### src/rtl/instr_fetch_unit.sv
// Instruction fetch unit: requests aligned 8-byte instruction pairs from
// instruction memory and writes them into two downstream queue lanes.
// One transaction may be outstanding at a time. When a queue lane is full
// at completion, the pair is parked in hold registers until both lanes
// have room. A redirect flushes everything and restarts fetch at a new
// address. If a request is still in flight when the redirect arrives, that
// request is allowed to finish and its data is dropped.

module instr_fetch_unit #(
  parameter logic [31:0] RESET_PC = 32'h0000_0000
) (
  input  logic        i_clk,
  input  logic        i_rst,
  input  logic        i_fetch_en,
  input  logic        i_redirect_valid,
  input  logic [31:0] i_redirect_pc,
  output logic        o_imem_req,
  output logic [31:0] o_imem_addr,
  input  logic        i_imem_ack,
  input  logic [63:0] i_imem_rdata,
  input  logic        i_q1_full,
  input  logic        i_q2_full,
  output logic [31:0] o_instruction_1,
  output logic [31:0] o_instruction_2,
  output logic        o_instruction1_valid,
  output logic        o_instruction2_valid,
  output logic [31:0] o_fetch_pc
);

  // Fetch addresses are always pair aligned, so the low three bits are forced to zero
  localparam logic [31:0] RESET_PC_ALIGNED = {RESET_PC[31:3], 3'b000};

  typedef enum logic [1:0] {
    IDLE,
    REQ,
    HOLD
  } fetchState_t;

  fetchState_t r_state;
  fetchState_t w_nextState;

  logic [31:0] r_fetchPc;
  logic        r_imemReq;
  logic [31:0] r_imemAddr;
  logic [31:0] r_instr1;
  logic [31:0] r_instr2;
  logic        r_valid;
  logic [31:0] r_hold1;
  logic [31:0] r_hold2;
  logic        r_discard;

  logic [31:0] w_nextFetchPc;
  logic        w_nextImemReq;
  logic [31:0] w_nextImemAddr;
  logic [31:0] w_nextInstr1;
  logic [31:0] w_nextInstr2;
  logic        w_nextValid;
  logic [31:0] w_nextHold1;
  logic [31:0] w_nextHold2;
  logic        w_nextDiscard;

  logic        w_complete;
  logic        w_queueReady;
  logic [31:0] w_redirectPc;
  logic [31:0] w_pcPlus8;
  logic        w_unusedRedirectLowBits;

  assign w_complete   = r_imemReq & i_imem_ack;
  assign w_queueReady = ~i_q1_full & ~i_q2_full;
  assign w_redirectPc = {i_redirect_pc[31:3], 3'b000};
  assign w_pcPlus8    = r_fetchPc + 32'd8;

  // The low redirect bits carry no information for an aligned fetch address
  assign w_unusedRedirectLowBits = &i_redirect_pc[2:0];

  // State register; reset abandons any transaction in flight
  always_ff @(posedge i_clk or posedge i_rst) begin
    if (i_rst) begin
      r_state <= IDLE;
    end else begin
      r_state <= w_nextState;
    end
  end

  // Next-state and datapath decisions; redirect always takes priority
  always_comb begin
    w_nextState    = r_state;
    w_nextFetchPc  = r_fetchPc;
    w_nextImemReq  = 1'b0;
    w_nextImemAddr = r_imemAddr;
    w_nextInstr1   = r_instr1;
    w_nextInstr2   = r_instr2;
    w_nextValid    = 1'b0;
    w_nextHold1    = r_hold1;
    w_nextHold2    = r_hold2;
    w_nextDiscard  = r_discard;

    case (r_state)
      IDLE: begin
        if (i_redirect_valid) begin
          w_nextFetchPc = w_redirectPc;
          w_nextHold1   = 32'h0;
          w_nextHold2   = 32'h0;
          w_nextDiscard = 1'b0;
          if (i_fetch_en) begin
            w_nextState    = REQ;
            w_nextImemReq  = 1'b1;
            w_nextImemAddr = w_redirectPc;
          end
        end else if (i_fetch_en) begin
          w_nextState    = REQ;
          w_nextImemReq  = 1'b1;
          w_nextImemAddr = r_fetchPc;
        end
      end

      REQ: begin
        if (w_complete) begin
          if (i_redirect_valid || r_discard) begin
            // Returned pair belongs to a flushed stream: drop it, no increment
            if (i_redirect_valid) begin
              w_nextFetchPc = w_redirectPc;
              w_nextHold1   = 32'h0;
              w_nextHold2   = 32'h0;
            end
            w_nextDiscard = 1'b0;
            if (i_fetch_en) begin
              w_nextState    = REQ;
              w_nextImemReq  = 1'b1;
              w_nextImemAddr = i_redirect_valid ? w_redirectPc : r_fetchPc;
            end else begin
              w_nextState = IDLE;
            end
          end else if (w_queueReady) begin
            w_nextInstr1  = i_imem_rdata[31:0];
            w_nextInstr2  = i_imem_rdata[63:32];
            w_nextValid   = 1'b1;
            w_nextFetchPc = w_pcPlus8;
            if (i_fetch_en) begin
              w_nextState    = REQ;
              w_nextImemReq  = 1'b1;
              w_nextImemAddr = w_pcPlus8;
            end else begin
              w_nextState = IDLE;
            end
          end else begin
            w_nextHold1   = i_imem_rdata[31:0];
            w_nextHold2   = i_imem_rdata[63:32];
            w_nextFetchPc = w_pcPlus8;
            w_nextState   = HOLD;
          end
        end else begin
          // Request stays up at its original address until acknowledged
          w_nextImemReq = 1'b1;
          if (i_redirect_valid) begin
            w_nextFetchPc = w_redirectPc;
            w_nextHold1   = 32'h0;
            w_nextHold2   = 32'h0;
            w_nextDiscard = 1'b1;
          end
        end
      end

      HOLD: begin
        if (i_redirect_valid) begin
          w_nextFetchPc = w_redirectPc;
          w_nextHold1   = 32'h0;
          w_nextHold2   = 32'h0;
          w_nextDiscard = 1'b0;
          if (i_fetch_en) begin
            w_nextState    = REQ;
            w_nextImemReq  = 1'b1;
            w_nextImemAddr = w_redirectPc;
          end else begin
            w_nextState = IDLE;
          end
        end else if (w_queueReady) begin
          w_nextInstr1 = r_hold1;
          w_nextInstr2 = r_hold2;
          w_nextValid  = 1'b1;
          if (i_fetch_en) begin
            w_nextState    = REQ;
            w_nextImemReq  = 1'b1;
            w_nextImemAddr = r_fetchPc;
          end else begin
            w_nextState = IDLE;
          end
        end
      end

      default: begin
        w_nextState = IDLE;
      end
    endcase
  end

  // Datapath registers follow the decisions made above
  always_ff @(posedge i_clk or posedge i_rst) begin
    if (i_rst) begin
      r_fetchPc  <= RESET_PC_ALIGNED;
      r_imemReq  <= 1'b0;
      r_imemAddr <= 32'h0;
      r_instr1   <= 32'h0;
      r_instr2   <= 32'h0;
      r_valid    <= 1'b0;
      r_hold1    <= 32'h0;
      r_hold2    <= 32'h0;
      r_discard  <= 1'b0;
    end else begin
      r_fetchPc  <= w_nextFetchPc;
      r_imemReq  <= w_nextImemReq;
      r_imemAddr <= w_nextImemAddr;
      r_instr1   <= w_nextInstr1;
      r_instr2   <= w_nextInstr2;
      r_valid    <= w_nextValid;
      r_hold1    <= w_nextHold1;
      r_hold2    <= w_nextHold2;
      r_discard  <= w_nextDiscard;
    end
  end

  assign o_imem_req           = r_imemReq;
  assign o_imem_addr          = r_imemAddr;
  assign o_instruction_1      = r_instr1;
  assign o_instruction_2      = r_instr2;
  assign o_instruction1_valid = r_valid;
  assign o_instruction2_valid = r_valid;
  assign o_fetch_pc           = r_fetchPc;

endmodule

### config.mk
export PLATFORM = asap7
export DESIGN_NAME = instr_fetch_unit
export DESIGN_NICKNAME = d
export VERILOG_FILES = /design/src/rtl/instr_fetch_unit.sv
export SDC_FILE = /design/constraint.sdc
export NUM_CORES = 1
export LEC_CHECK = 0
export BUFFER_PORTS_ARGS = -buffer_cell BUFx2_ASAP7_75t_R
export CORE_ASPECT_RATIO = 1.75
export CORE_MARGIN = 0.5
export CORE_UTILIZATION = 40
export CORNER = TC
export CTS_BUF_LIST = BUFx8_ASAP7_75t_R
export DETAILED_ROUTE_END_ITERATION = 6
export PLACE_DENSITY_LB_ADDON = 0.1
export SLEW_MARGIN = 15
export SYNTH_ARGS = -nofsm -noshare
export SYNTH_HDL_FRONTEND = slang
export SYNTH_SLANG_ARGS = --single-unit
export TNS_END_PERCENT = 20
### constraint.sdc
# times in ps, capacitances in fF
create_clock -name i_clk -period 662 [get_ports i_clk]
set_clock_uncertainty 15 [all_clocks]
set_input_delay 33.1 -clock i_clk [delete_from_list [all_inputs] [get_ports i_clk]]
set_output_delay 33.1 -clock i_clk [all_outputs]
set_load 10 [all_outputs]
### asap7_excerpts/config.mk
# Excerpt of asap7/config.mk
# The design's config.mk overrides what is set with ?=.
export DONT_USE_CELLS          = *x1p*_ASAP7* *xp*_ASAP7*
export DONT_USE_CELLS          += SDF* ICG*
export PLACE_DENSITY ?= 0.60
export MIN_ROUTING_LAYER       ?= M2
export MIN_CLK_ROUTING_LAYER   ?= M4
export MAX_ROUTING_LAYER       ?= M7
### asap7_excerpts/tech.lef
# Excerpt of asap7/lef/asap7_tech_1x_201209.lef
LAYER M1
  TYPE ROUTING ;
  DIRECTION VERTICAL ;
  PITCH 0.036 ;
  WIDTH 0.018 ;
END M1
LAYER M2
  TYPE ROUTING ;
  DIRECTION HORIZONTAL ;
  WIDTH 0.018 ;
  PITCH 0.045 0.036 ;
END M2
LAYER M3
  TYPE ROUTING ;
  DIRECTION VERTICAL ;
  PITCH 0.036 ;
  WIDTH 0.018 ;
END M3
LAYER M4
  TYPE ROUTING ;
  DIRECTION HORIZONTAL ;
  PITCH 0.048 ;
  WIDTH 0.024 ;
END M4
LAYER M5
  TYPE ROUTING ;
  DIRECTION VERTICAL ;
  PITCH 0.048 ;
  WIDTH 0.024 ;
END M5
LAYER M6
  TYPE ROUTING ;
  DIRECTION HORIZONTAL ;
  PITCH 0.064 ;
  WIDTH 0.032 ;
END M6
LAYER M7
  TYPE ROUTING ;
  DIRECTION VERTICAL ;
  PITCH 0.064 ;
  WIDTH 0.032 ;
  TYPE ROUTING ;
  DIRECTION VERTICAL ;
END M7
# Excerpt of asap7/lef/asap7sc7p5t_28_R_1x_220121a.lef
SITE asap7sc7p5t
  CLASS CORE ;
  SIZE 0.054 BY 0.270 ;
END asap7sc7p5t
### asap7_excerpts/setRC.tcl
# Excerpt of asap7/setRC.tcl
# Resistance in kohm and capacitance in fF, per um of wire. Final timing uses extracted values instead.
set_layer_rc -layer M2 -resistance 4.62311E-02 -capacitance 1.84542E-01
set_layer_rc -layer M3 -resistance 3.63251E-02 -capacitance 1.53955E-01
set_layer_rc -layer M4 -resistance 2.03083E-02 -capacitance 1.89434E-01
set_layer_rc -layer M5 -resistance 1.93005E-02 -capacitance 1.71593E-01
set_layer_rc -layer M6 -resistance 1.18619E-02 -capacitance 1.76146E-01
set_layer_rc -layer M7 -resistance 1.25311E-02 -capacitance 1.47030E-01
set_wire_rc -signal -resistance 3.23151E-02 -capacitance 1.73323E-01
set_wire_rc -clock -resistance 5.13971E-02 -capacitance 1.44549E-01
### asap7_excerpts/cells.lib
/* Parts of the Liberty data used for synthesis and timing (excerpt, values as in the source). It
   holds, for a selection of cell families, the type with the most total area after synthesis of run
   1. Some cells of the worst setup path after layout of run 1 are included. Some of that path's
   arcs have their delay table, with only the index points near the path's slews and loads. Further
   tables are examples, with their first few index points only. Units and nominal conditions, the
   same in each file, are given once. Other cells, attributes and tables are omitted. */
/* asap7/lib/NLDM/asap7sc7p5t_AO_RVT_TT_nldm_211120.lib.gz */
library (asap7sc7p5t_AO_RVT_TT_nldm_211120) {
  delay_model : table_lookup;
  capacitive_load_unit (1,ff);
  leakage_power_unit : "1pW";
  time_unit : "1ps";
  voltage_unit : "1V";
  nom_temperature : 25;
  nom_voltage : 0.7;
  operating_conditions (PVT_0P7V_25C) {
    process : 1;
    temperature : 25;
    voltage : 0.7;
  }
  lu_table_template (delay_template_7x7_x1) {
    variable_1 : input_net_transition;
    variable_2 : total_output_net_capacitance;
  }
  cell (AO21x1_ASAP7_75t_R) {
    area : 0.08748;
    leakage_power () {
      value : 121.333;
    }
    pin (Y) {
      direction : output;
      function : "(A1 * A2) + (B)";
      max_capacitance : 46.08;
      timing () {
        related_pin : "A2";
        timing_sense : positive_unate;
        timing_type : combinational;
        cell_rise (delay_template_7x7_x1) {
          index_1 ("80, 160");
          index_2 ("0.72, 1.44, 2.88");
          values ( \
            "30.7877, 34.2057, 40.339", \
            "38.0617, 41.5957, 47.7751" \
          );
        }
      }
    }
    pin (A1) {
      direction : input;
      capacitance : 0.556025;
    }
    pin (A2) {
      direction : input;
      capacitance : 0.57002;
    }
    pin (B) {
      direction : input;
      capacitance : 0.570737;
    }
  }
}
/* asap7/lib/NLDM/asap7sc7p5t_INVBUF_RVT_TT_nldm_220122.lib.gz */
library (asap7sc7p5t_INVBUF_RVT_TT_nldm_211120) {
  lu_table_template (delay_template_7x7_x1) {
    variable_1 : input_net_transition;
    variable_2 : total_output_net_capacitance;
  }
  cell (BUFx3_ASAP7_75t_R) {
    area : 0.08748;
    pin (Y) {
      direction : output;
      function : "A";
      max_capacitance : 92.16;
      timing () {
        related_pin : "A";
        timing_sense : positive_unate;
        timing_type : combinational;
        cell_fall (delay_template_7x7_x1) {
          index_1 ("80, 160");
          index_2 ("23.04, 46.08, 92.16");
          values ( \
            "63.009, 88.0221, 137.98", \
            "75.8811, 100.929, 150.946" \
          );
        }
      }
    }
    pin (A) {
      direction : input;
      capacitance : 0.62959;
    }
  }
  cell (INVx1_ASAP7_75t_R) {
    area : 0.04374;
    leakage_power () {
      value : 51.1588;
    }
    pin (Y) {
      direction : output;
      function : "!A";
      max_capacitance : 46.08;
    }
    pin (A) {
      direction : input;
      capacitance : 0.619928;
    }
  }
}
/* asap7/lib/NLDM/asap7sc7p5t_OA_RVT_TT_nldm_211120.lib.gz */
library (asap7sc7p5t_OA_RVT_TT_nldm_211120) {
  cell (OA21x2_ASAP7_75t_R) {
    area : 0.10206;
    leakage_power () {
      value : 177.822;
    }
    pin (Y) {
      direction : output;
      function : "(A1 * B) + (A2 * B)";
      max_capacitance : 92.16;
    }
    pin (A1) {
      direction : input;
      capacitance : 0.554684;
    }
    pin (A2) {
      direction : input;
      capacitance : 0.584891;
    }
    pin (B) {
      direction : input;
      capacitance : 0.572654;
    }
  }
}
/* asap7/lib/NLDM/asap7sc7p5t_SEQ_RVT_TT_nldm_220123.lib */
library (asap7sc7p5t_SEQ_RVT_TT_nldm_220123) {
  lu_table_template (delay_template_7x7) {
    variable_1 : input_net_transition;
    variable_2 : total_output_net_capacitance;
  }
  power_lut_template (passive_power_template_7x1) {
    variable_1 : input_transition_time;
  }
  cell (DFFASRHQNx1_ASAP7_75t_R) {
    area : 0.37908;
    leakage_power () {
      value : 288.555;
    }
    pin (QN) {
      direction : output;
      function : "IQN";
      max_capacitance : 46.08;
      timing () {
        related_pin : "CLK";
        timing_sense : non_unate;
        timing_type : rising_edge;
        cell_rise (delay_template_7x7) {
          index_1 ("10, 20");
          index_2 ("5.76, 11.52");
          values ( \
            "80.8384, 105.117", \
            "84.197, 108.496" \
          );
        }
      }
    }
    pin (CLK) {
      direction : input;
      capacitance : 0.462899;
      internal_power () {
        when : "(!D * !RESETN * !SETN * !QN)";
        rise_power (passive_power_template_7x1) {
          index_1 ("5, 10");
          values ( \
            "0.267014, 0.264108" \
          );
        }
      }
    }
    pin (D) {
      direction : input;
      capacitance : 0.561679;
    }
    pin (RESETN) {
      direction : input;
      capacitance : 0.73979;
    }
    pin (SETN) {
      direction : input;
      capacitance : 1.07945;
    }
    ff (IQN,IQNN) {
      clear : "!SETN";
      clocked_on : "CLK";
      next_state : "!D";
      preset : "!RESETN";
    }
  }
}
/* asap7/lib/NLDM/asap7sc7p5t_SIMPLE_RVT_TT_nldm_211120.lib.gz */
library (asap7sc7p5t_SIMPLE_RVT_TT_nldm_211120) {
  lu_table_template (delay_template_7x7_x1) {
    variable_1 : input_net_transition;
    variable_2 : total_output_net_capacitance;
  }
  cell (AND3x1_ASAP7_75t_R) {
    area : 0.08748;
    leakage_power () {
      value : 100.76;
    }
    pin (Y) {
      direction : output;
      function : "(A * B * C)";
      max_capacitance : 46.08;
    }
    pin (A) {
      direction : input;
      capacitance : 0.589755;
    }
    pin (B) {
      direction : input;
      capacitance : 0.553015;
    }
    pin (C) {
      direction : input;
      capacitance : 0.55229;
    }
  }
  cell (OR2x2_ASAP7_75t_R) {
    area : 0.08748;
    pin (Y) {
      direction : output;
      function : "(A) + (B)";
      max_capacitance : 92.16;
      timing () {
        related_pin : "B";
        timing_sense : positive_unate;
        timing_type : combinational;
        cell_rise (delay_template_7x7_x1) {
          index_1 ("5, 10, 20");
          index_2 ("1.44, 2.88");
          values ( \
            "17.883, 21.28", \
            "19.582, 23.0386", \
            "22.9323, 26.2979" \
          );
        }
      }
    }
    pin (A) {
      direction : input;
      capacitance : 0.506717;
    }
    pin (B) {
      direction : input;
      capacitance : 0.520764;
    }
  }
}
* After elaboration in Yosys (flattened, before gate mapping)
Cells that the tools add are included.
** Operators by class
- Add/sub/neg operators :: 1
- Eq/ne operators :: 16
- Muxes and demuxes :: 61
- Bitwise gates (word level) :: 4
- Reductions and logical operators :: 11
** Operators by type and width (count)
- $mux 32 :: 31
- $pmux 32 s2 :: 5
- $pmux 32 s3 :: 1
- $add 32x4->32 const B :: 1
- $ne 3x3->1 const B :: 6
- $mux 1 :: 14
- $mux 2 :: 6
- $ne 2x2->1 const B :: 6
- $reduce_and 6->1 :: 2
- $pmux 2 s3 :: 1
- $ne 4x4->1 const B :: 1
- $pmux 1 s2 :: 2
- $reduce_and 4->1 :: 1
- $reduce_bool 2->1 :: 2
- $pmux 1 s3 :: 1
- $reduce_and 3->1 :: 1
- $reduce_bool 3->1 :: 1
- $and 1x1->1 :: 2
- $eq 2x1->1 const B :: 1
- $eq 2x2->1 const B :: 1
- $logic_not 2->1 :: 1
- $ne 2x1->1 const B :: 1
- $not 1->1 :: 2
- $reduce_and 2->1 :: 1
- 2 further kinds :: 2
** Word-level totals
- Register bits :: 197
- Output and inout port bits :: 131

* Depth between registers and ports, before layout
Gate-level depths: netlist of run 1.
- Depth after elaboration :: 6
- Gate-level depth with buffers :: 9
- Mapped depth without buffers :: 5

* Worst setup path before layout of run 1
No wires, ideal clock.
- Path kind :: flip-flop to flip-flop
- Start point :: register r_imemReq (netlist: o_imem_req)
- End point :: register r_imemAddr[16] (netlist: o_imem_addr[16])
- Library setup time :: 20.0 ps
- Arrival time :: 332.5 ps
- Required time :: 627.0 ps
- Slack :: 294.5 ps
- Cell stages (with the launch flop) :: 7
- Path buffers :: 2
- Period minus slack after synthesis :: 367.5 ps
- Path through :: DFFASRHQNx1 INVx1 AO211x2 AND5x1 BUFx2 BUFx2 OA21x2
** Between the ends
- Cells in the longest elaborated chain, start to end :: 3
** RTL lines
- from (decl) :: RTL line 43 : logic r_imemReq;
- from (signal assigned) :: RTL line 211 : r_imemReq <= w_nextImemReq;
- $and 1x1->1 :: RTL line 68 : assign w_complete = r_imemReq & i_imem_ack;
- $ne 2x2->1 (no line)
- $reduce_and 6->1 (no line)
- to (signal assigned) :: RTL line 212 : r_imemAddr <= w_nextImemAddr;
- to (decl) :: RTL line 44 : logic [31:0] r_imemAddr;
No other way between the ends.
A chain may end at the register's enable or synchronous reset.

* Worst setup path after layout of run 1
- Start point :: register r_state[1]
- End point :: register r_instr1[21] (netlist: o_instruction_1[21])
** Between the ends
- Cells in the longest elaborated chain, start to end :: 3
- Elaborated cells on any way between the ends :: 10
- Classes of those cells :: 7 x eq/ne; 1 x mux; 2 x reduce/logical
** RTL lines
- from (decl) :: RTL line 39 : fetchState_t r_state;
- from (signal assigned) :: RTL line 81 : r_state <= w_nextState;
- $eq 2x1->1 or $eq 2x2->1 (tied branches) :: RTL line 98 : case (r_state)
- $ne 2x2->1 (no line) or $reduce_bool 2->1 (tied branches)
- $reduce_and 6->1 (no line)
- to (signal assigned) :: RTL line 213 : r_instr1 <= w_nextInstr1;
- to (decl) :: RTL line 45 : logic [31:0] r_instr1;
Several ways; a longest one is shown, not always the timed one.

* Use of the excerpt's cells after synthesis of run 1
** Instances and area
- DFFASRHQNx1 :: count 197, total area 74.679 um^2
- AO21x1 :: count 176, total area 15.396 um^2
- AND3x1 :: count 146, total area 12.772 um^2
- OA21x2 :: count 120, total area 12.247 um^2
- INVx1 :: count 204, total area 8.923 um^2
- OR2x2 :: count 77, total area 6.736 um^2
- BUFx3 :: count 4, total area 0.350 um^2
- types not in the excerpt (29) :: count 346, total area 35.400 um^2
- all cells :: count 1270, total area 166.504 um^2

* Slew, load and delay along the final worst setup path of run 1
Extracted parasitics: loads include the wires, and delays are computed at the effective capacitance, not at the whole load.
** Launch
- Path kind :: flip-flop to flip-flop
- Clock arrival at the launching flip-flop :: 66.7 ps
** Arc by arc
- DFFASRHQNx1 :: pins CLK to QN, transitions rise to rise, input wire delay 0.0 ps, input transition 19.8 ps, output load 11.35 fF, arc delay 106.5 ps
- INVx2 :: pins A to Y, transitions rise to fall, input wire delay 1.1 ps, input transition 114.3 ps, output load 16.38 fF, arc delay 61.5 ps
- BUFx3 :: pins A to Y, transitions fall to fall, input wire delay 4.3 ps, input transition 86.5 ps, output load 45.54 fF, arc delay 77.2 ps
- NAND2x1 :: pins A to Y, transitions fall to rise, input wire delay 18.3 ps, input transition 133.3 ps, output load 1.31 fF, arc delay 42.4 ps
- BUFx3 :: pins A to Y, transitions rise to rise, input wire delay 0.1 ps, input transition 43.0 ps, output load 31.82 fF, arc delay 56.4 ps
- AO21x1 :: pins A2 to Y, transitions rise to rise, input wire delay 22.4 ps, input transition 127.0 ps, output load 0.67 fF, arc delay 34.8 ps
- OR2x2 :: pins B to Y, transitions rise to rise, input wire delay 0.1 ps, input transition 13.1 ps, output load 0.72 fF, arc delay 18.9 ps
- OA21x2 :: pins B to Y, transitions rise to rise, input wire delay 0.1 ps, input transition 13.3 ps, output load 0.83 fF, arc delay 22.1 ps
** End of the path
- Arrival time :: 532.9 ps
- Required time :: 696.4 ps
- Slack :: 163.5 ps

==> reports/results.ini, run 1 <==
[sta]
hold_viol_final = 0
max_slew_margin_pct = 30.95
fin_crit_ps = 498.5
rsz0062_at_grt = false
min_period_over_period_pct = 75.31
final.setup.tns_ps = 0
fmax_mhz = 2006
hold_ws_ps = 2.499
worst_slack_ps = 163.5
drv_slew = 0
tightest_slew_ps = 221.0
setup_violations = 0

[critical_path]
cp_data_arrival_time_ps = 533
critical_path.max_stage_delay_ps = 107
required_ps = 696
crit_type = reg -> reg
crit_top_cell = BUFx3
slowest_stage = DFFASRHQNx1
critPathLaunchType = register
crit_chain = INVx2 > BUFx3 > NAND2x1 > BUFx3 > AO21x1 > OR2x2 > OA21x2
endpoint_kind = register
path_max_fanout = 53

[placed_design]
place_ws_ps = 136.0
port_buffers = 230
post-dp-hpwl_um = 2712
gp_congestion = 0.5352

[global_routing]
grt_max_degree = 198
gr-total-overflow = 0
first_global_vias = 12850
grt_pass1_wl_um = 6756
grt_use_total_pct = 11.54

[detailed_routing]
vias_per_cell = 6.940
wl_per_cell_um = 2.222
vias = 13790
drtAntennaViolNets = 0
first_iter_violations = 242
drt-pass1-iter-count = 4
totalWireLength_um = 4416
drc = 0

[yosys]
ys_ff_latch = 197
synth_largest_area_cell = DFFASRHQNx1
syn_inst = 1270
ys_warn_count = 1
synthFlopType = DFFASRHQNx1
ys_top_cells_by_area = DFFASRHQNx1 45%, AO21x1 9.2%, AND3x1 7.7%, OA21x2 7.4%, INVx1 5.4%
async_reset_ff_share_pct = 100.0
ys_types = 36
synth.top_cell.area_share_pct = 44.85
syn_area_per_cell_um2 = 0.1311
netlist_area_um2 = 166.5
ys_seq_area_share_pct = 44.85

[min_path]
hp-class = in -> reg

[run]
maxCapViolCount = 0

[clocking]
clk_latency_ps = 70
cts-root-buf = BUFx8
cts_tree = built
cts.reportedPaths.clkPinSlew_ps = 24
clk_path_buf_depth = 2
hold_buffers = 136
h-tree-depth = 4
cts_buffers = 17
cts_setup_buffers = 0
cts.repair.resized = 0
clkSinkCount = 197

[floorplanning]
core_um2 = 409.9
die_x_um = 16.42
pin_count = 234
rows = 99
dieArea_um2 = 459.6
die_height_um = 27.99
initial_core_util_pct = 40.62

[cells_and_area]
drive_gt1_share_pct = 38.96
syn_to_final_growth_pct = 25.79
fin_nets = 1880
diodes = 0

[status]
status = finished, final reports clean

[pwr]
p_leak_nw = 149.0
p_per_area_nw_per_um2 = 10150
ir_worst_vdd_mv = 3.706

cell usage after synthesis (3+ instances only):
master       instances
INVx1              204
BUFx3                4
AO211x2              3
OR5x1                7
AO32x1               5
AND4x1               5
NOR2x1              11
AO21x1             176
OAI22x1              6
AO221x1              6
AOI21x1             19
AOI22x1              6
OA22x2               7
AOI221x1             6
OA211x2             24
BUFx2               94
XNOR2x2              8
NAND2x1             36
OA21x2             120
AND3x1             146
OA31x2               3
OAI21x1             15
DFFASRHQNx1        197
AND2x2              27
OR2x2               77
OR3x1               31
OR4x1               16
state kept, by name, indices dropped and copies added, names as in the netlist:
signal,flops
o_instruction_1,32
o_fetch_pc,32
r_discard,1
r_hold1,32
o_imem_req,1
o_imem_addr,32
r_state,2
o_instruction1_valid,1
r_hold2,32
o_instruction_2,32
cell usage in the layout, fill, tap and decap left out, types with 3 or more instances in the layout:
cell type	count
OR3x1	31
NAND2x1	36
AO32x1	5
OA31x2	3
INVx4	5
OA211x2	24
AOI221x1	6
AND2x2	27
AOI22x1	6
AO211x2	3
AND4x1	5
OR5x1	7
AOI21x1	19
INVx1	201
CKINVDCx5p33	3
OA21x2	120
OA22x2	7
BUFx3	14
XNOR2x2	8
BUFx8	18
NOR2x1	11
INVx2	3
AO21x1	176
TIEHIx1	197
AO221x1	6
OR4x1	16
OAI21x1	15
OAI22x1	6
AND3x1	146
DFFASRHQNx1	197
BUFx2	371
OR2x2	77
worst max-delay path, delay by kind of cell, from the launching register on:
kind / cells / cell delay, ps
AOI/OAI and AO/OA: 2 / 57
DFF: 1 / 106
buffers and inverters: 3 / 195
and+or+nand+nor: 2 / 61
area by class of cell:
cell class / instances / area [um2]
tie cells: 197 / 8.617
clock buffers: 18 / 3.149
well taps: 198 / 5.774
clock inverters: 13 / 2.610
repair buffers: 392 / 30.22
fillers: 2277 / 200.5
flip-flops and latches: 197 / 74.68
inverters: 204 / 8.996
multi-input cells: 768 / 75.39
layer usage:
layer	routed length [um]	part of all wire, %	global-route usage, %	vias up
M1	-	-	-	5070
M2	1604	36	25.74	7718
M6	0	0	0	0
M7	0	0	0	-
M4	394	8.9	2.497	105
M3	2333	53	25.45	897
M5	83	1.9	2.220	0
path summary, 6_finish.rpt:
check	from	to	slack, ps	cells past startpoint
setup / recovery	r_state[1]$_DFFE_PP0P_	o_instruction_1[21]$_DFFE_PP0P_	163	7
hold / removal	i_imem_rdata[8]	r_hold1[8]$_DFFE_PP0P_	2	4
setup reg to reg	r_state[1]$_DFFE_PP0P_	o_instruction_1[21]$_DFFE_PP0P_	163	7
hold reg to reg	o_imem_addr[2]$_DFFE_PP0P_	o_imem_addr[2]$_DFFE_PP0P_	41	1
max in group asynchronous	i_rst	o_fetch_pc[1]$_DFFE_PP0P_	500	7
min in group asynchronous	i_rst	r_hold1[29]$_DFFE_PP0P_	18	6
per-stage QoR:
stage / utilization (%) / area, um2 / power (mW) / cells
final: 51.09 / 209.4 / 2.127 / 1987
after global routing: 51.09 / 209.4 / 2.189 / 1987
after CTS: 50.65 / 207.6 / 2.125 / 1978
after detailed placement: 46.82 / 191.9 / 1.862 / 1811
after global placement: 46.82 / 191.9 / 1.858 / 1811
after floorplan: - / 175.1 / 1.651 / 1466
cells by family after synthesis:
| kind of cell | after synthesis | share of synthesized area, % |
|---|---|---|
| other cells | 1 | 0.02627 |
| xor+xnor | 8 | 0.7706 |
| buf+inv | 304 | 9.842 |
| simple gates | 359 | 19.25 |
| compound gates | 401 | 25.26 |
| flops | 197 | 44.85 |
power by group:
part	total, mW	switching [mW]	internal (mW)
logic	1.25	0.835	0.418
registers	0.623	0.0922	0.531
clock network	0.250	0.145	0.105
total	2.13	1.07	1.05
(Power assumes the default switching activity.)
==> run 2, diff against run 1 <==
--- a/config.mk
+++ b/config.mk
@@ -5,6 +5,7 @@
 export SDC_FILE = /design/constraint.sdc
 export NUM_CORES = 1
 export LEC_CHECK = 0
+export ABC_AREA = 1
 export BUFFER_PORTS_ARGS = -buffer_cell BUFx2_ASAP7_75t_R
 export CORE_ASPECT_RATIO = 1.75
 export CORE_MARGIN = 0.5
==> constraint.sdc (replaced) <==
# times in ps, capacitances in fF
create_clock -name i_clk -period 520 [get_ports i_clk]
set_clock_uncertainty 15 [all_clocks]
set_input_delay 26 -clock i_clk [delete_from_list [all_inputs] [get_ports i_clk]]
set_output_delay 26 -clock i_clk [all_outputs]
set_load 10 [all_outputs]
==> reports/results.ini, run 2 <==
[detailed_routing]
wl_per_cell_um = 2.033
vias_per_cell = 6.474
drt-pass1-iter-count = 4
vias = 13900
drc = 0
totalWireLength_um = 4364
first_iter_violations = 167
drtAntennaViolNets = 0

[cells_and_area]
syn_to_final_growth_pct = 24.13
mostFrequentLayoutCell = BUFx2
fillers = 2470
multiInputGateArea_um2 = 84.88
drive_gt1_share_pct = 28.85
regArea_um2 = 74.68
fin_nets = 2033
final_cell_mix = 386 x BUFx2, 224 x INVx1, 197 x DFFASRHQNx1, 197 x TIEHIx1, 162 x AO21x1
diodes = 0

[clocking]
clk_path_buf_depth = 2
cts_buffers = 17
h-tree-depth = 4
cts.reportedPaths.clkPinSlew_ps = 21
cts_tree = built
cts_setup_buffers = 0
clk_latency_ps = 69
clkSinkCount = 197
cts-root-buf = BUFx8

[placed_design]
port_buffers = 230
place_ws_ps = 77.23
post-dp-hpwl_um = 2934
gp_congestion = 0.5432

[critical_path]
crit_top_cell = NOR2x2
required_ps = 553
cp_data_arrival_time_ps = 497
endpoint_kind = register
crit_chain = INVx2 > NOR2x2 > NAND2x2 > NOR2x2 > INVx2 > NOR2x1 > NOR2x2 > BUFx3 > AND3x1 > AO21x2
path_max_fanout = 65
cp_num_buf_inv = 3
crit_type = reg -> reg
path_delay_family = simple AND/OR/NAND/NOR gates
slowest_stage = DFFASRHQNx1
critical_path.max_stage_delay_ps = 79
critPathLaunchType = register

[global_routing]
grt_use_total_pct = 10.94
grt_pass1_wl_um = 6791
first_global_vias = 13020
gr-total-overflow = 0
grt_max_degree = 113

[floorplanning]
initial_core_util_pct = 40.22
die_x_um = 16.93
die_height_um = 28.87
dieArea_um2 = 488.7
pin_count = 234
core_um2 = 441.5
rows = 103

[yosys]
yosys-top-cells-count = 226 x INVx1, 197 x DFFASRHQNx1, 162 x AO21x1, 156 x NAND2x1, 135 x AND3x1
synth_largest_area_cell = DFFASRHQNx1
async_reset_ff_share_pct = 100.0
ys_warn_count = 1
ys_types = 28
ys_top_cells_by_area = DFFASRHQNx1 42%, OAI21x1 8.3%, AO21x1 8.0%, NAND2x1 7.7%, AND3x1 6.7%
synth.top_cell.area_share_pct = 42.06
syn_inst = 1393
netlist_area_um2 = 177.6
ys_seq_area_share_pct = 42.06
ys_ff_latch = 197
syn_area_per_cell_um2 = 0.1275
synthFlopType = DFFASRHQNx1
yosysMostFrequentCell = INVx1

[sta]
fin_crit_ps = 463.4
max_slew_margin_pct = 26.86
rsz0062_at_grt = false
final.setup.tns_ps = 0
drv_slew = 0
hold_viol_final = 0
tightest_slew_ps = 234.1
min_period_over_period_pct = 89.11
setup_violations = 0
worst_slack_ps = 56.62
fmax_mhz = 2158

[run]
maxCapViolCount = 0

[pwr]
finalPower_mw = 2.713
p_leak_nw = 152.6
ir_worst_vdd_mv = 7.503
p_per_area_nw_per_um2 = 12310

[status]
status = finished, final reports clean

[min_path]
hp-class = in -> reg

==> run 2: cell count changes in the layout (fill, tap and decap cells not counted), sizes merged, moves of 13 or more <==
cell   previous run  this run
AO21            176       211
NAND2            36       158
OR3              31         1
OA21            120        27
INV             211       244
OR4              16         3
OA211            24         0
BUF             410       431
NOR2             11       107
OR2              77         0
AOI21            19        58
OAI21            15       126
==> run 2: logic make-up after synthesis <==
| logic type | synth area share [%] |
|---|---|
| buffers and inverters | 10.12 |
| XOR/XNOR | 0.3613 |
| AND/OR/NAND/NOR | 22.27 |
| other | 0.02463 |
| AO/OA/AOI/OAI | 25.17 |
| flip-flops | 42.06 |
==> run 2: worst paths after layout <==
path	startpoint	end	slack (ps)	cells after the start
max in group asynchronous	i_rst	o_fetch_pc[18]$_DFFE_PP0P_	324	7
min in group asynchronous	i_rst	o_instruction_1[26]$_DFFE_PP0P_	5	5
worst min register to register	o_instruction_2[22]$_DFFE_PP0P_	o_instruction_2[22]$_DFFE_PP0P_	41	1
worst max-delay path	r_state[1]$_DFFE_PP0P_	r_hold1[14]$_DFFE_PP0P_	57	10
worst max register to register	r_state[1]$_DFFE_PP0P_	r_hold1[14]$_DFFE_PP0P_	57	10
worst min-delay path	i_imem_rdata[18]	o_instruction_1[18]$_DFFE_PP0P_	5	5
==> run 2: what timing repair did <==
item / CTS / global route
hold endpoints to repair: 241 / 27
endpoints found under the setup margin: 0 / 0
hold buffers: 153 / 3
resized for setup: 0 / 0
==> run 2: power by group <==
part,switching [mW],internal [mW]
clock,0.168,0.128
sequential,0.140,0.644
combinational,1.16,0.469
==> run 2: metrics by stage <==
stage	cell area (um2)	util [%]	hold WS [ps]	std cells
after floorplan	186.2	-	29.95	1589
after global placement	203.9	46.19	41.36	1959
after detailed placement	203.9	46.19	41.87	1959
after CTS	219.4	49.70	0.03073	2142
after global routing	220.4	49.92	1.304	2147
final	220.4	49.92	4.506	2147
==> run 2: metal layers <==
layer	track usage, %	up-vias	share of wire, %	routed length, um
M5	2.276	0	2.0	87
M4	2.641	99	8.5	373
M7	0	-	0	0
M1	-	5337	-	-
M6	0	0	0	0
M2	23.39	7715	35	1518
M3	24.55	748	55	2384
==> run 2: cell type report <==
type | count | area share, %
multi-input cells | 871 | 38.51
well taps | 206 | 2.725
tie cells | 197 | 3.909
flip-flops and latches | 197 | 33.88
clock buffers | 18 | 1.429
inverters | 233 | 4.710
clock inverters | 12 | 0.5490
repair buffers | 413 | 14.29
==> run 2: tightest hold or removal path: stages <==
cell and delay [ps]:
BUFx2 15, BUFx2 19, AO21x1 21, NAND2x1 12, OAI21x1 8
==> run 3, diff against run 2 <==
--- a/config.mk
+++ b/config.mk
@@ -7,6 +7,7 @@
 export LEC_CHECK = 0
 export ABC_AREA = 1
 export BUFFER_PORTS_ARGS = -buffer_cell BUFx2_ASAP7_75t_R
+export CAP_MARGIN = 20
 export CORE_ASPECT_RATIO = 1.75
 export CORE_MARGIN = 0.5
 export CORE_UTILIZATION = 40
==> constraint.sdc (replaced) <==
# times in ps, capacitances in fF
create_clock -name i_clk -period 520 [get_ports i_clk]
set_clock_uncertainty 15 [all_clocks]
set_input_delay 104 -clock i_clk [delete_from_list [all_inputs] [get_ports i_clk]]
set_output_delay 104 -clock i_clk [all_outputs]
set_load 10 [all_outputs]
==> reports/results.ini, run 3 (synthesized netlist as in run 2, its figures left out) <==
[status]
status = finished, final reports clean

[detailed_routing]
vias_per_cell = 6.556
totalWireLength_um = 4236
vias = 13040
wl_per_cell_um = 2.130
first_iter_violations = 130
drc = 0
drt-pass1-iter-count = 3
drtAntennaViolNets = 0

[placed_design]
post-dp-hpwl_um = 2923
placed_area_um2 = 204.0
gp_congestion = 0.5396
port_buffers = 230

[global_routing]
grt_pass1_wl_um = 6581
grt_max_degree = 91
gr-total-overflow = 0
grt_use_total_pct = 10.70
first_global_vias = 12400

[cells_and_area]
syn_to_final_growth_pct = 17.24
design_area_um2 = 208.2
drive_gt1_share_pct = 22.60
fillers = 2460
final_cell_mix = 230 x BUFx2, 223 x INVx1, 197 x DFFASRHQNx1, 197 x TIEHIx1, 162 x AO21x1
mostFrequentLayoutCell = BUFx2
fin_nets = 1874
diodes = 0

[sta]
hold_viol_final = 0
fmax_mhz = 2242
fin_crit_ps = 446.0
drv_slew = 0
final.setup.tns_ps = 0
max_slew_margin_pct = 32.84
min_period_over_period_pct = 85.77
setup_violations = 0
tightest_slew_ps = 214.9
rsz0062_at_grt = false

[floorplanning]
initial_core_util_pct = 40.22
pin_count = 234
core_um2 = 441.5
dieArea_um2 = 488.7
die_height_um = 28.87
rows = 103
die_x_um = 16.93

[min_path]
min_from = o_instruction_1[7]$_DFFE_PP0P_
hp-class = reg -> reg

[critical_path]
cp_data_arrival_time_ps = 475
timing.rr.start = r_state[1]$_DFFE_PP0P_
crit_type = reg -> reg
required_ps = 549
crit_chain = INVx2 > NOR2x2 > BUFx3 > AND2x2 > INVx1 > AND4x1 > BUFx10 > NAND2x1 > OAI21x1
endpoint_kind = register
critical_path.max_stage_delay_ps = 79
path_max_fanout = 74
critPathLaunchType = register
slowest_stage = DFFASRHQNx1
startpoint = r_state[1]$_DFFE_PP0P_

[run]
maxCapViolCount = 0

[clocking]
cts_tree = built
cts_buffers = 17
cts.reportedPaths.clkPinSlew_ps = 20
clk_path_buf_depth = 2
cts.repair.resized = 0
clk_latency_ps = 69
cts_setup_buffers = 0
clkSinkCount = 197
cts-root-buf = BUFx8
hold_buffers = 0
h-tree-depth = 4

[pwr]
p_per_area_nw_per_um2 = 12920
ir_worst_vdd_mv = 6.861
p_leak_nw = 140.9

## run 3: cell types whose count changed in the layout (fill, tap and decap cells not counted), sizes merged
cell     before  now
INV         244  246
CKINVDC       1    0
BUF         431  272
## run 3: final cells by class
| class | count | area (um2) | area share (%) |
|---|---|---|---|
| Multi-Input combinational cell | 871 | 84.88 | 40.77 |
| Sequential cell | 197 | 74.68 | 35.87 |
| Timing Repair Buffer | 254 | 19.45 | 9.342 |
| Inverter | 233 | 10.38 | 4.986 |
| Tie cell | 197 | 8.617 | 4.139 |
| Tap cell | 206 | 6.007 | 2.885 |
| Clock buffer | 18 | 3.149 | 1.513 |
| Clock inverter | 13 | 1.021 | 0.4902 |
## run 3: stage by stage
stage          worst slack [ps]  power [mW]  util [%]  hold WS, ps  cells
2_1_floorplan             139.6       2.133         -        39.76   1589
3_3_place_gp              56.00       2.405     46.21        41.48   1958
6_report                  73.99       2.690     47.15        40.48   1989
3_5_place_dp              56.75       2.413     46.21        41.75   1958
4_1_cts                   96.63       2.707     47.15        41.21   1989
5_1_grt                   53.50       2.782     47.15        42.00   1989
## run 3: metal layers
metal  wire length [um]  GRT usage, %  vias to the layer above
M2                 1537         22.84                     7291
M7                    0             0                        -
M6                    0             0                        0
M3                 2277         23.93                      634
M4                  321         2.593                       95
M1                    -             -                     5020
M5                   99         2.398                        0
## run 3: worst max-delay path, delay by kind of cell, from the launching register on
kind	cells	cell delay (ps)
buffers and inverters	4	133
AOI/OAI and AO/OA	1	13
and+or+nand+nor	4	125
DFF	1	79
## run 3: path summary, 6_finish.rpt
path / slack, ps / endpoint / cells after the start
max: 74 / o_instruction_1[19]$_DFFE_PP0P_ / 9
min: 40 / o_instruction_1[7]$_DFFE_PP0P_ / 1
max reg2reg: 74 / o_instruction_1[19]$_DFFE_PP0P_ / 9
min reg2reg: 40 / o_instruction_1[7]$_DFFE_PP0P_ / 1
max in group asynchronous: 302 / o_fetch_pc[12]$_DFFE_PP0P_ / 3
min in group asynchronous: 52 / o_instruction_1[29]$_DFFE_PP0P_ / 2
## run 3: power by group
| part | leakage (nW) | internal [mW] | total, mW | switching, mW |
|---|---|---|---|---|
| Sequential | 32.8 | 0.644 | 0.784 | 0.139 |
| Clock | 5.42 | 0.128 | 0.296 | 0.168 |
| Combinational | 103 | 0.453 | 1.61 | 1.16 |
| Total | 141 | 1.22 | 2.69 | 1.46 |
